File: config.mk
export PLATFORM = asap7
export DESIGN_NAME = mac_accum_stage
export DESIGN_NICKNAME = d
export VERILOG_FILES = /design/src/rtl/mac_accum_stage.sv
export SDC_FILE = /design/constraint.sdc
export NUM_CORES = 1
export LEC_CHECK = 0
export ABC_AREA = 1
export BUFFER_PORTS_ARGS = -buffer_cell BUFx2_ASAP7_75t_R
export CORE_MARGIN = 3
export CORE_UTILIZATION = 35
export CORNER = TC
export CTS_CLUSTER_SIZE = 8
export DETAILED_ROUTE_END_ITERATION = 6
export PLACE_DENSITY = 0.62
export RECOVER_POWER = 50
export SLEW_MARGIN = 20
export SYNTH_ARGS = -nofsm -noshare
export SYNTH_HDL_FRONTEND = slang
export SYNTH_SLANG_ARGS = --single-unit
File: constraint.sdc
# times in ps, capacitances in fF
create_clock -name clk -period 360 [get_ports clk]
set_input_delay 108 -clock clk [delete_from_list [all_inputs] [get_ports clk]]
set_output_delay 108 -clock clk [all_outputs]
set_load 1 [all_outputs]
File: src/rtl/mac_accum_stage.sv
// mac_accum_stage
// ---------------------------------------------------------------------------
// Accumulation ("AC") half of the reconfigurable MAC datapath. Sums a
// programmable-length frame of unsigned products coming from the multiplier
// into a wide accumulator and presents the frame result on a valid/ready
// output port, together with a sticky overflow flag.
//
// Ports:
//   clk        clock, all state on the rising edge
//   rst        asynchronous, active-high reset (discards any frame in flight)
//   start      begin a new frame (honoured in IDLE, or in DONE with out_ready)
//   len        number of products in the frame, sampled with start
//   in_valid   product on in_prod is valid
//   in_ready   stage accepts a product this cycle (state ACCUM)
//   in_prod    unsigned product from the multiplier
//   out_valid  frame result available (state DONE)
//   out_ready  downstream accepts the result
//   out_sum    frame sum, driven straight from the accumulator register
//   out_ovf    sticky flag: frame sum exceeded 2^ACC_W-1
//   busy       high in ACCUM or DONE
//
// Build option:
//   MAC_ACC_SAT_EN  when defined, the accumulator saturates at all-ones on
//                   overflow and stays there for the rest of the frame;
//                   when undefined, the accumulator wraps modulo 2^ACC_W.
// ---------------------------------------------------------------------------
module mac_accum_stage #(
    parameter int PROD_W = 4,
    parameter int ACC_W  = 12,
    parameter int CNT_W  = 8
) (
    input  logic              clk,
    input  logic              rst,
    input  logic              start,
    input  logic [CNT_W-1:0]  len,
    input  logic              in_valid,
    output logic              in_ready,
    input  logic [PROD_W-1:0] in_prod,
    output logic              out_valid,
    input  logic              out_ready,
    output logic [ACC_W-1:0]  out_sum,
    output logic              out_ovf,
    output logic              busy
);

    typedef enum logic [1:0] {
        IDLE  = 2'd0,
        ACCUM = 2'd1,
        DONE  = 2'd2
    } state_t;

    state_t             state_q, state_d;
    logic [ACC_W-1:0]   acc_q,   acc_d;
    logic [CNT_W-1:0]   cnt_q,   cnt_d;
    logic               ovf_q,   ovf_d;

    // One extra bit catches the carry out of the accumulator.
    logic [ACC_W:0]     sum_ext;

    assign sum_ext = {1'b0, acc_q} + {{(ACC_W + 1 - PROD_W){1'b0}}, in_prod};

    // Outputs are decoded from registered state only.
    assign in_ready  = (state_q == ACCUM);
    assign out_valid = (state_q == DONE);
    assign busy      = (state_q != IDLE);
    assign out_sum   = acc_q;
    assign out_ovf   = ovf_q;

    always_comb begin
        state_d = state_q;
        acc_d   = acc_q;
        cnt_d   = cnt_q;
        ovf_d   = ovf_q;

        unique case (state_q)
            IDLE: begin
                if (start) begin
                    acc_d = '0;
                    ovf_d = 1'b0;
                    cnt_d = len;
                    state_d = (len != '0) ? ACCUM : DONE;
                end
            end

            ACCUM: begin
                // start is deliberately ignored while a frame is running.
                if (in_valid) begin
`ifdef MAC_ACC_SAT_EN
                    // Once overflowed, the accumulator is pinned at all-ones.
                    if (sum_ext[ACC_W] || ovf_q) begin
                        acc_d = '1;
                    end else begin
                        acc_d = sum_ext[ACC_W-1:0];
                    end
`else
                    acc_d = sum_ext[ACC_W-1:0];
`endif
                    ovf_d = ovf_q | sum_ext[ACC_W];
                    cnt_d = cnt_q - CNT_W'(1);
                    if (cnt_q == CNT_W'(1)) begin
                        state_d = DONE;
                    end
                end
            end

            DONE: begin
                // Result is held until accepted; a start alongside the
                // acceptance loads the next frame with no idle bubble.
                if (out_ready) begin
                    if (start) begin
                        acc_d = '0;
                        ovf_d = 1'b0;
                        cnt_d = len;
                        state_d = (len != '0) ? ACCUM : DONE;
                    end else begin
                        state_d = IDLE;
                    end
                end
            end

            default: begin
                state_d = IDLE;
            end
        endcase
    end

    always_ff @(posedge clk or posedge rst) begin
        if (rst) begin
            state_q <= IDLE;
            acc_q   <= '0;
            cnt_q   <= '0;
            ovf_q   <= 1'b0;
        end else begin
            state_q <= state_d;
            acc_q   <= acc_d;
            cnt_q   <= cnt_d;
            ovf_q   <= ovf_d;
        end
    end

endmodule

File: asap7_excerpts/config.mk
# Excerpt of asap7/config.mk
# A value set with ?= is a default, which the design's own settings replace.
export DONT_USE_CELLS          = *x1p*_ASAP7* *xp*_ASAP7*
export DONT_USE_CELLS          += SDF* ICG*
export PLACE_DENSITY ?= 0.60
export MIN_ROUTING_LAYER       ?= M2
export MIN_CLK_ROUTING_LAYER   ?= M4
export MAX_ROUTING_LAYER       ?= M7
File: asap7_excerpts/tech.lef
# Excerpt of asap7/lef/asap7_tech_1x_201209.lef
LAYER M2
  TYPE ROUTING ;
  DIRECTION HORIZONTAL ;
  WIDTH 0.018 ;
  PITCH 0.045 0.036 ;
END M2
LAYER M3
  TYPE ROUTING ;
  DIRECTION VERTICAL ;
  PITCH 0.036 ;
  WIDTH 0.018 ;
END M3
LAYER M4
  TYPE ROUTING ;
  DIRECTION HORIZONTAL ;
  PITCH 0.048 ;
  WIDTH 0.024 ;
END M4
LAYER M5
  TYPE ROUTING ;
  DIRECTION VERTICAL ;
  PITCH 0.048 ;
  WIDTH 0.024 ;
END M5
LAYER M6
  TYPE ROUTING ;
  DIRECTION HORIZONTAL ;
  PITCH 0.064 ;
  WIDTH 0.032 ;
END M6
LAYER M7
  TYPE ROUTING ;
  DIRECTION VERTICAL ;
  PITCH 0.064 ;
  WIDTH 0.032 ;
  TYPE ROUTING ;
  DIRECTION VERTICAL ;
END M7
# Excerpt of asap7/lef/asap7sc7p5t_28_R_1x_220121a.lef
SITE asap7sc7p5t
  CLASS CORE ;
  SIZE 0.054 BY 0.270 ;
END asap7sc7p5t
File: asap7_excerpts/setRC.tcl
# Excerpt of asap7/setRC.tcl
# kohm/um and fF/um, for estimates until the routed wires are extracted.
set_layer_rc -layer M2 -resistance 4.62311E-02 -capacitance 1.84542E-01
set_layer_rc -layer M3 -resistance 3.63251E-02 -capacitance 1.53955E-01
set_layer_rc -layer M4 -resistance 2.03083E-02 -capacitance 1.89434E-01
set_layer_rc -layer M5 -resistance 1.93005E-02 -capacitance 1.71593E-01
set_layer_rc -layer M6 -resistance 1.18619E-02 -capacitance 1.76146E-01
set_layer_rc -layer M7 -resistance 1.25311E-02 -capacitance 1.47030E-01
set_wire_rc -signal -resistance 3.23151E-02 -capacitance 1.73323E-01
set_wire_rc -clock -resistance 5.13971E-02 -capacitance 1.44549E-01
File: asap7_excerpts/cells.lib
/* An excerpt, not the whole library; the values are those that the flow read. It holds, for a
   selection of cell families, the type with the most total area after synthesis of run 1. Some
   cells of the worst setup path after synthesis of run 1 are included. Delay tables are given for
   some arcs of that path. The other tables are samples, cut to their first index points. All files
   have the units and conditions of the first. Everything else is left out. */
/* asap7/lib/NLDM/asap7sc7p5t_INVBUF_RVT_TT_nldm_220122.lib.gz */
library (asap7sc7p5t_INVBUF_RVT_TT_nldm_211120) {
  delay_model : table_lookup;
  capacitive_load_unit (1,ff);
  leakage_power_unit : "1pW";
  time_unit : "1ps";
  voltage_unit : "1V";
  nom_temperature : 25;
  nom_voltage : 0.7;
  operating_conditions (PVT_0P7V_25C) {
    process : 1;
    temperature : 25;
    voltage : 0.7;
  }
  lu_table_template (delay_template_7x7_x1) {
    variable_1 : input_net_transition;
    variable_2 : total_output_net_capacitance;
  }
  cell (INVx1_ASAP7_75t_R) {
    area : 0.04374;
    pin (Y) {
      direction : output;
      function : "!A";
      timing () {
        related_pin : "A";
        timing_sense : negative_unate;
        timing_type : combinational;
        cell_fall (delay_template_7x7_x1) {
          index_1 ("5, 10, 20, 40, 80, 160, 320");
          index_2 ("0.72, 1.44, 2.88, 5.76, 11.52, 23.04, 46.08");
          values ( \
            "6.00518, 8.39622, 13.0781, 22.4237, 41.1426, 78.379, 153.031", \
            "7.71302, 10.1596, 14.8368, 24.1492, 42.761, 80.0613, 154.617", \
            "10.1061, 13.3743, 18.4017, 27.697, 46.399, 83.5346, 158.105", \
            "13.269, 17.8226, 24.5832, 35.049, 53.655, 90.7296, 165.181", \
            "17.3575, 23.7179, 33.1966, 47.1425, 68.0362, 105.158, 179.514", \
            "22.5185, 31.2389, 44.3655, 63.7283, 92.1292, 134.491, 208.906", \
            "28.6074, 40.4989, 58.5851, 85.3283, 124.678, 182.428, 267.697" \
          );
        }
      }
    }
    pin (A) {
      direction : input;
      capacitance : 0.619928;
    }
  }
}
/* asap7/lib/NLDM/asap7sc7p5t_OA_RVT_TT_nldm_211120.lib.gz */
library (asap7sc7p5t_OA_RVT_TT_nldm_211120) {
  cell (OAI21x1_ASAP7_75t_R) {
    area : 0.11664;
    leakage_power () {
      value : 140.085;
    }
    pin (Y) {
      direction : output;
      function : "(!A1 * !A2) + (!B)";
    }
    pin (A1) {
      direction : input;
      capacitance : 1.1124;
    }
    pin (A2) {
      direction : input;
      capacitance : 0.952497;
    }
    pin (B) {
      direction : input;
      capacitance : 1.25069;
    }
  }
}
/* asap7/lib/NLDM/asap7sc7p5t_SEQ_RVT_TT_nldm_220123.lib */
library (asap7sc7p5t_SEQ_RVT_TT_nldm_220123) {
  power_lut_template (passive_power_template_7x1) {
    variable_1 : input_transition_time;
  }
  cell (DFFASRHQNx1_ASAP7_75t_R) {
    area : 0.37908;
    leakage_power () {
      value : 288.555;
    }
    pin (QN) {
      direction : output;
      function : "IQN";
    }
    pin (CLK) {
      direction : input;
      capacitance : 0.462899;
      internal_power () {
        when : "(!D * !RESETN * !SETN * !QN)";
        rise_power (passive_power_template_7x1) {
          index_1 ("5, 10, 20");
          values ( \
            "0.267014, 0.264108, 0.259228" \
          );
        }
      }
    }
    pin (D) {
      direction : input;
      capacitance : 0.561679;
    }
    pin (RESETN) {
      direction : input;
      capacitance : 0.73979;
    }
    pin (SETN) {
      direction : input;
      capacitance : 1.07945;
    }
    ff (IQN,IQNN) {
      clear : "!SETN";
      clocked_on : "CLK";
      next_state : "!D";
      preset : "!RESETN";
    }
  }
}
/* asap7/lib/NLDM/asap7sc7p5t_SIMPLE_RVT_TT_nldm_211120.lib.gz */
library (asap7sc7p5t_SIMPLE_RVT_TT_nldm_211120) {
  lu_table_template (delay_template_7x7_x1) {
    variable_1 : input_net_transition;
    variable_2 : total_output_net_capacitance;
  }
  power_lut_template (power_template_7x7_x1) {
    variable_1 : input_transition_time;
    variable_2 : total_output_net_capacitance;
  }
  cell (NAND2x1_ASAP7_75t_R) {
    area : 0.08748;
    leakage_power () {
      value : 91.2355;
    }
    pin (Y) {
      direction : output;
      function : "(!A) + (!B)";
    }
    pin (A) {
      direction : input;
      capacitance : 0.990183;
    }
    pin (B) {
      direction : input;
      capacitance : 0.990331;
    }
  }
  cell (NOR2x1_ASAP7_75t_R) {
    area : 0.08748;
    leakage_power () {
      value : 82.0628;
    }
    pin (Y) {
      direction : output;
      function : "(!A * !B)";
      internal_power () {
        related_pin : "B";
        rise_power (power_template_7x7_x1) {
          index_1 ("5, 10, 20");
          index_2 ("0.72, 1.44");
          values ( \
            "0.228081, 0.232551", \
            "0.22085, 0.227728", \
            "0.215885, 0.21955" \
          );
        }
      }
    }
    pin (A) {
      direction : input;
      capacitance : 1.00136;
    }
    pin (B) {
      direction : input;
      capacitance : 1.01718;
    }
  }
  cell (NOR2x2_ASAP7_75t_R) {
    area : 0.1458;
    pin (Y) {
      direction : output;
      function : "(!A * !B)";
      timing () {
        related_pin : "B";
        timing_sense : negative_unate;
        timing_type : combinational;
        cell_fall (delay_template_7x7_x1) {
          index_1 ("5, 10, 20, 40, 80, 160, 320");
          index_2 ("1.44, 2.88, 5.76, 11.52, 23.04, 46.08, 92.16");
          values ( \
            "7.57852, 10.0167, 14.8267, 24.2517, 43.0262, 80.4816, 155.398", \
            "9.17407, 11.6296, 16.5004, 25.9813, 44.7766, 82.1907, 157.094", \
            "11.8038, 14.945, 20.0166, 29.4381, 48.2054, 85.619, 160.568", \
            "15.4181, 19.7415, 26.3428, 36.6075, 55.2911, 92.6431, 167.442", \
            "20.3562, 26.1443, 35.2838, 48.8873, 69.9344, 107.437, 181.927", \
            "27.1927, 35.0518, 47.4939, 66.1956, 94.2054, 136.107, 210.979", \
            "36.7279, 47.3142, 63.9741, 89.743, 127.333, 184.934, 269.099" \
          );
        }
      }
    }
    pin (A) {
      direction : input;
      capacitance : 1.93079;
    }
    pin (B) {
      direction : input;
      capacitance : 2.05083;
    }
  }
}
== Word level (Yosys, flattened, before mapping) ==
Index checks and enable logic that the tools add are counted.
Cells by class
  $add $sub $neg: 2
  eq/ne operators: 7
  muxes and demuxes: 19
  bitwise logic cells: 1
  reductions and logical operators: 6
Operators with widths (count)
  $mux W12: 3
  $pmux W12 S3: 1
  $mux W8: 3
  $pmux W8 S3: 1
  $add A12 B4 Y13: 1
  $mux W2: 6
  $eq A8 B1 Y1 const B: 1
  $reduce_bool A8 Y1: 1
  $sub A8 B1 Y8 const B: 1
  $pmux W2 S3: 1
  $ne A2 B1 Y1 const B: 2
  $ne A2 B2 Y1 const B: 2
  $reduce_and A4 Y1: 1
  $mux W1: 3
  $pmux W1 S3: 1
  $reduce_and A3 Y1: 1
  $reduce_bool A3 Y1: 1
  $eq A2 B1 Y1 const B: 1
  $eq A2 B2 Y1 const B: 1
  $logic_not A2 Y1: 1
  $reduce_bool A2 Y1: 1
  $or A1 B1 Y1: 1
Word-level totals
  register bits: 23
  input port bits: 17
  output and inout bits: 16
  logic and storage cells: 39

== Logic depth before layout (Yosys ltp) ==
Gate-level depths: netlist of run 1.
  depth in word-level cells: 5
  gate-level depth with buffers: 11
  depth with buffers taken out: 11

== Worst setup path before layout of run 1 ==
Ideal clock, no wire load.
  kind: input to register
  from: in in_prod[0]
  to: reg acc_q[7] (netlist: out_sum[7])
  library setup time: 18.7 ps
  arrival time: 293.9 ps
  data required time: 341.3 ps
  path slack: 47.4 ps
  cell stages on the path: 10
  path buffers: 0
  cell sequence: NAND2x1 > INVx1 > FAx1 > INVx1 > OAI21x1 > AOI21x1 > NAND2x2 > NOR2x2 > NOR2x1 > AND2x2
On the way
  word-level cells in the longest chain between the ends: 3
RTL lines
  start: declaration: line 38  | input logic [PROD_W-1:0] in_prod,
  $add A12 B4 Y13: line 60  | assign sum_ext = {1'b0, acc_q} + {{(ACC_W + 1 - PROD_W){1'b0}}, in_prod};
  $mux W12: line 87  | if (in_valid) begin
  $pmux W12 S3: line 75  | unique case (state_q)
  end signal: assignment: line 130  | acc_q <= '0;
  end signal: assignment: line 135  | acc_q <= acc_d;
  end: declaration: line 53  | logic [ACC_W-1:0] acc_q, acc_d;
No other way between the ends. The select of a mux whose other input is x is not followed.
A chain may end at the register's enable or synchronous reset.

== Worst setup path after layout of run 1 ==
  from: reg state_q[1]
  to: out busy
On the way
  word-level cells in the longest chain between the ends: 1
RTL lines
  start: declaration: line 52  | state_t state_q, state_d;
  start signal: assignment: line 134  | state_q <= state_d;
  $reduce_bool A2 Y1: line 65  | assign busy = (state_q != IDLE);
  end: declaration: line 43  | output logic busy
No other way between the ends.

== Use of the excerpt's cells after synthesis of run 1 ==
Instances and area
  DFFASRHQNx1: count 23, area 8.719 µm²
  NOR2x1: count 25, area 2.187 µm²
  NAND2x1: count 19, area 1.662 µm²
  OAI21x1: count 14, area 1.633 µm²
  INVx1: count 29, area 1.268 µm²
  NOR2x2: count 5, area 0.729 µm²
  types not in the excerpt (29): count 79, area 9.696 µm²
  all cells: count 194, area 25.894 µm²

== Cell delays on the worst setup path before layout of run 1 ==
Ideal clock, no wire load.
Launch
  kind: input to register
  input arrival: 108.0 ps
Arcs
  NAND2x1: timing arc A to Y, transitions fall to rise, input slew 0.0 ps, fanout 3, load 2.09 fF, cell delay 14.2 ps
  INVx1: timing arc A to Y, transitions rise to fall, input slew 25.0 ps, fanout 1, load 1.49 fF, cell delay 14.7 ps
  FAx1: timing arc CI to CON, transitions fall to rise, input slew 16.0 ps, fanout 2, load 1.75 fF, cell delay 30.2 ps
  INVx1: timing arc A to Y, transitions rise to fall, input slew 53.3 ps, fanout 2, load 1.80 fF, cell delay 21.7 ps
  OAI21x1: timing arc B to Y, transitions fall to rise, input slew 24.2 ps, fanout 2, load 1.43 fF, cell delay 13.1 ps
  AOI21x1: timing arc A2 to Y, transitions rise to fall, input slew 24.5 ps, fanout 3, load 3.90 fF, cell delay 21.6 ps
  NAND2x2: timing arc B to Y, transitions fall to rise, input slew 32.2 ps, fanout 2, load 3.07 fF, cell delay 20.9 ps
  NOR2x2: timing arc B to Y, transitions rise to fall, input slew 27.2 ps, fanout 4, load 3.98 fF, cell delay 18.8 ps
  NOR2x1: timing arc B to Y, transitions fall to rise, input slew 21.5 ps, fanout 1, load 0.48 fF, cell delay 11.3 ps
  AND2x2: timing arc A to Y, transitions rise to rise, input slew 13.0 ps, fanout 1, load 0.56 fF, cell delay 19.4 ps
At the end point
  arrival time: 293.9 ps
  data required time: 341.3 ps
  path slack: 47.4 ps

==> results of run 1 <==
state kept, by name (all words and copies together) (netlist names):
register,flops
state_q,2
out_sum,12
out_ovf,1
cnt_q,8
cell usage after synthesis (2+ instances only):
library cell,count,area share
AO21x1,10,0.034
INVx1,29,0.049
AND2x2,7,0.024
AND3x1,3,0.010
OR4x1,2,0.0079
AOI22x1,4,0.023
BUFx2,2,0.0056
NAND2x1,19,0.064
NOR2x1,25,0.084
OAI22x1,5,0.028
OA21x2,5,0.020
BUFx12f,3,0.030
AO22x1,2,0.010
OAI21x1,14,0.063
DFFASRHQNx1,23,0.34
NOR2x2,5,0.028
NAND2x2,4,0.023
NOR3x2,2,0.023
AND4x1,2,0.0079
XOR2x2,2,0.012
AOI21x1,8,0.036
INVx5,2,0.0079
INVx2,4,0.0090
worst max-delay path, cell delays in order, from the launching register on:
cell	delay, ps
DFFASRHQNx1	98
BUFx3	38
NAND2x1	17
BUFx2	27
power by group through the flow:
stage | Clock, mW | Sequential [mW] | Combinational (mW)
2_1_floorplan | 0 | 0.121 | 0.257
3_3_place_gp | 0 | 0.126 | 0.270
3_5_place_dp | 0 | 0.126 | 0.271
4_1_cts | 0.0360 | 0.124 | 0.271
5_1_grt | 0.0376 | 0.124 | 0.282
6_report | 0.0347 | 0.123 | 0.267
routing by layer:
metal / GRT usage / up-vias
M1: - / 706
M2: 0.0670 / 985
M3: 0.0483 / 70
M4: 0.0165 / 18
M5: 0.0130 / 0
M6: 0 / 0
M7: 0 / -
logic make-up after synthesis:
| family | Yosys count | synth area share |
|---|---|---|
| XOR/XNOR | 2 | 0.0124 |
| adder cells (fa/ha/maj) | 1 | 0.00788 |
| AO/OA/AOI/OAI | 52 | 0.232 |
| other | 1 | 0.00169 |
| buffers and inverters | 41 | 0.105 |
| AND/OR/NAND/NOR | 74 | 0.304 |
| flip-flops | 23 | 0.337 |
metrics by stage:
step	std cells	util	hold slack [ps]	setup slack, ps
finish	309	0.440	54.8	21.6
global route	309	0.440	57.0	11.6
CTS	309	0.441	55.1	12.4
detailed placement	305	0.437	56.8	12.9
global placement	305	0.437	55.8	16.8
floorplan	216	-	53.8	47.4
how the worst max path moves through the flow:
stage,cells after the start,end
after CTS,3,busy
after detailed placement,11,out_sum[7]
after floorplan,10,out_sum[7]
final,3,busy
after global placement,11,out_sum[7]
after global routing,8,out_sum[11]
layout make-up:
| type | count | area [sq um] |
|---|---|---|
| timing repair buffer | 34 | 2.51 |
| sequential | 23 | 8.72 |
| clock buffer | 4 | 0.292 |
| multi-input combinational | 129 | 14.3 |
| inverter | 36 | 1.78 |
| tap | 60 | 1.75 |
| fill | 388 | 38.7 |
| tie | 23 | 1.01 |
==> metrics.md, run 1 <==
| Metric | Value |
|---|---|
| Maximum clock path buffer count | 2 |
| Sw frac | 0.500 |
| Vias in the first global route | roughly 1600 |
| Endpoint class of the critical path | primary output |
| Synthesized area per cell | 0.133 sq um |
| Final Cell Area | 30.4 sq um |
| Tot GR Track Use | 0.0294 |
| Crit Path Max Fanout | 4 |
| Die area | ~210 sq um |
| Worst Hold Launch | cnt_q[5] |
| Postcts setup bufs | 0 |
| Pleak | between 15 and 20 nW |
| Min Tclk post-route | ~340 ps |
| Outcome | completed |
| Worst r2r dst | out_sum[11] |
| Clock Latency Late Sink | 49 ps |
| Setup TNS | 0 ps |
| Routed WL | 515 um |
| Switching pwr | roughly 210 uW |
| Maximum clock rate | between 2000 and 3000 MHz |
| Critical Path RT | around 250 ps |
| Commonest cells after routing, fill and taps aside | BUFx2, INVx1, NOR2x1 |
| Clk_skew | between 4 and 5 ps |
| Worst R2R Setup Slack | ~28 ps |
| Initial detailed-routing violation count | 23 |
| Max cap viols | 0 |
| M2 Wirelength | between 200 and 250 um |
| DR WL M4 | about 47 um |
| Post-DP Area | 30.2 sq um |
| Worst Hold Path Cells | 1 |
| Measured slew at the worst slew-check pin | 201 ps |
| Share of cells above drive strength 1 | 0.289 |
| Most common cell after layout, fill and taps aside | BUFx2 |
| Final net count | ~270 |
| Die height | 14.6 um |
| RSZ-0062 raised after global routing | no |
| HPWL after DPL | 427 um |
| Most used flip-flop cell after synthesis | DFFASRHQNx1 |
| I/O Buffers | 32 |
| P_int | ~210 uW |
| # DRC | 0 |
| Worst-case vdd ir drop | about 3 mV |
| Final Hold Viols | 0 |
| Final Max Tran Viols | 0 |
| Final GP Congestion | 0.538 |
| Drt via density | 5.76 |
| Sequential share of power | 0.290 |
| Critical path launch point | state_q[1] |
| Final number of setup-violating endpoints | 0 |
| Clock buffer count from CTS | 3 |
| CTS tree | done |
| M3 WL | roughly 210 um |
| Power consumption | approximately 420 uW |
| Synthesized area | approximately 26 sq um |
| N_diodes | 0 |
| Core area | 69.1 sq um |
| Seq cells post-synth | 23 |
| Post-cts resize count | 0 |
| Cell depth of the worst flop-to-flop path | 8 |
| Root Driver | BUFx2 |
| Crit path DAT | between 200 and 250 ps |
| Gate power share | 0.629 |
| Top Layer Used | M5 |
| Clock share of power | 0.082 |
| Ys async rst share | 1.00 |
| DR WL/cell | roughly 1.7 um |
| Initial core utilization | 0.375 |
| H-tree depth | 1 |
| Worst hold path type | reg2reg |
| I/O pin count | 33 |
| First-pass GRT wire length | about 800 um |
| Startpoint Class | register |
| Number of nets still failing antenna checks after routing | 0 |
| Initial DRT Pass Iterations | 2 |
| Hold Path End | cnt_q[5] |
| Total via count in the routed design | around 1800 |
| Worst-path clk slew | 40 ps |
| Area growth from synthesis to layout | 17.4% |
| Synth Warn # | 1 |
| Period utilization | 0.940 |
| Grt ovf | 0 |
| Largest net degree at the start of global routing | 24 |
| Power per cell area | about 14000 nW/um^2 |
| Post-Synthesis Cells | slightly below 200 |
| CTS Sinks | 23 |
| Seq/Total Area, Yosys | 0.337 |
| Crit Path Class | reg2out |
| Synth unique cells | 35 |
| Rel. slew slack | 0.370 |
| Rows | 30 |
| R2r startpoint | state_q[0] |
| Die X | roughly 15 um |
| Hold buffers post-CTS | 0 |
Power figures use the tool's default switching activity.
==> run 2: changes to the inputs <==
BUFFER_PORTS_ARGS = -buffer_cell BUFx4_ASAP7_75t_R   (was -buffer_cell BUFx2_ASAP7_75t_R)
==> run 2 against run 1 <==
Global-route usage grew 0.084 points. Core utilization rose by 1.5 points. Combinational power is 6% higher. Largest cell class unchanged. Power rose by 2.4%. Non-clock buffer count increased by 1. Clock skew down 0.23 ps. Via count shrank 1.1%. Die area stayed put.
==> metrics.md, run 2 (synthesis gave the netlist of run 1 again) <==
| Metric | Value |
|---|---|
| Outcome | completed |
| Final Max Tran Viols | 0 |
| Endpoint class of the critical path | primary output |
| Crit Path Class | reg2out |
| Max reg flops | 12 |
| Setup TNS | 0 ps |
| Die area | around 210 sq um |
| Maximum clock rate | 2980 MHz |
| N_diodes | 0 |
| Power per cell area | roughly 14000 nW/um^2 |
| I/O pin count | 33 |
| Final net count | between 200 and 300 |
| Worst-path clk slew | about 40 ps |
| Final Hold Viols | 0 |
| Rows | 30 |
| Final number of setup-violating endpoints | 0 |
| DR WL/cell | between 1.5 and 2 um |
| Measured slew at the worst slew-check pin | around 200 ps |
| Worst hold path type | reg2reg |
| Initial DRT Pass Iterations | 2 |
| Total via count in the routed design | ~1800 |
| Tot GR Track Use | 0.0302 |
| Most common cell after layout, fill and taps aside | BUFx4 |
| CTS Sinks | 23 |
| CTS tree | done |
| Startpoint Class | register |
| Min Tclk post-route | around 340 ps |
| Clock buffer count from CTS | 3 |
| Final GP Congestion | 0.527 |
| Core area | roughly 69 sq um |
| Rel. slew slack | 0.368 |
| Pleak | 22.1 nW |
| Initial detailed-routing violation count | 30 |
| Share of cells above drive strength 1 | 0.296 |
| # DRC | 0 |
| Crit Path Max Fanout | 4 |
| Initial core utilization | 0.375 |
| I/O Buffers | 32 |
| Period utilization | 0.932 |
| CP max stage cell | DFFASRHQNx1 |
| Die X | about 15 um |
| Max cap viols | 0 |
| Hold buffers post-CTS | 0 |
| Area growth from synthesis to layout | 21.3% |
| Worst hold slack | between 50 and 60 ps |
| Fill count | just under 400 |
| Drt via density | 5.67 |
| Post-layout util | 0.455 |
| Routed WL | about 520 um |
| Grt ovf | 0 |
| Clock Latency Late Sink | 49 ps |
| Critical Path RT | ~250 ps |
| Maximum clock path buffer count | 2 |
| Largest net degree at the start of global routing | 24 |
| Commonest cells after routing, fill and taps aside | BUFx4, INVx1, NOR2x1 |
| Crit path DAT | about 230 ps |
| Clk_skew | between 4 and 5 ps |
| First-pass GRT wire length | ~840 um |
| HPWL after DPL | 431 um |
| CP peak stage delay | 92 ps |
| Root Driver | BUFx2 |
| Number of nets still failing antenna checks after routing | 0 |
| RSZ-0062 raised after global routing | no |
| Worst-case vdd ir drop | around 2.9 mV |
| Vias in the first global route | ~1700 |
| Die height | between 10 and 15 um |
| H-tree depth | 1 |
| Worst-path cell chain | BUFx3, NAND2x1, BUFx4 |
==> run 2: changes by cell type in the layout (fill, tap and decap cells not counted), sizes merged <==
| cell | previous run | this run |
|---|---|---|
| BUF | 38 | 39 |
==> run 2: area by class of cell <==
| type | count | area, sq um | area share |
|---|---|---|---|
| tie cells | 23 | 1.01 | 0.0320 |
| flip-flops and latches | 23 | 8.72 | 0.277 |
| repair buffers | 35 | 3.51 | 0.112 |
| clock buffers | 4 | 0.292 | 0.00928 |
| well taps | 60 | 1.75 | 0.0557 |
| inverters | 36 | 1.79 | 0.0571 |
| multi-input cells | 129 | 14.3 | 0.457 |
==> run 2: per-stage QoR <==
| step | instance area (sq um) | std cells | power [mW] | worst slack, ps |
|---|---|---|---|---|
| final | 31.4 | 310 | 0.435 | 24.4 |
| after global routing | 31.4 | 310 | 0.456 | 10.4 |
| after CTS | 31.5 | 310 | 0.441 | 17.7 |
| after detailed placement | 31.1 | 305 | 0.406 | 9.04 |
| after global placement | 31.1 | 305 | 0.404 | 11.1 |
| after floorplan | 26.9 | 216 | 0.377 | 47.4 |
==> run 2: final timing paths <==
| kind | to | depth (start not counted) | from | slack, ps |
|---|---|---|---|---|
| setup reg to reg | out_sum[11] | 9 | state_q[0] | 25 |
| hold / removal | out_sum[1] | 1 | out_sum[1] | 54 |
| max in group asynchronous | out_sum[11] | 2 | rst | 213 |
| min in group asynchronous | out_sum[6] | 2 | rst | 108 |
| setup / recovery | busy | 3 | state_q[1] | 24 |
| hold reg to reg | out_sum[1] | 1 | out_sum[1] | 54 |
==> run 2: where the power goes <==
part,switching [mW],internal (mW)
sequential,0.0231,0.0953
clock,0.0230,0.0114
combinational,0.167,0.115
total,0.213,0.222
==> run 2: worst max-delay path, delay by kind of cell, from the launching register on <==
kind          cells  cell delay, ps
buf+inv           2              68
flops             1              92
simple gates      1              18
==> run 2: timing repair <==
item / 4_1_cts / 5_1_grt
endpoints found under the hold margin: 0 / 0
endpoints found under the setup margin: 1 / 0
setup buffers: 1 / 0
resized for setup: 0 / 0
==> run 2: per-layer routing <==
metal  global-route usage  up-vias  routed length, um
M7                      0        -                  0
M6                      0        0                  0
M5                 0.0103        0                 21
M4                 0.0198       17                 62
M3                 0.0537       63                224
M2                 0.0643      971                210
M1                      -      708                  -
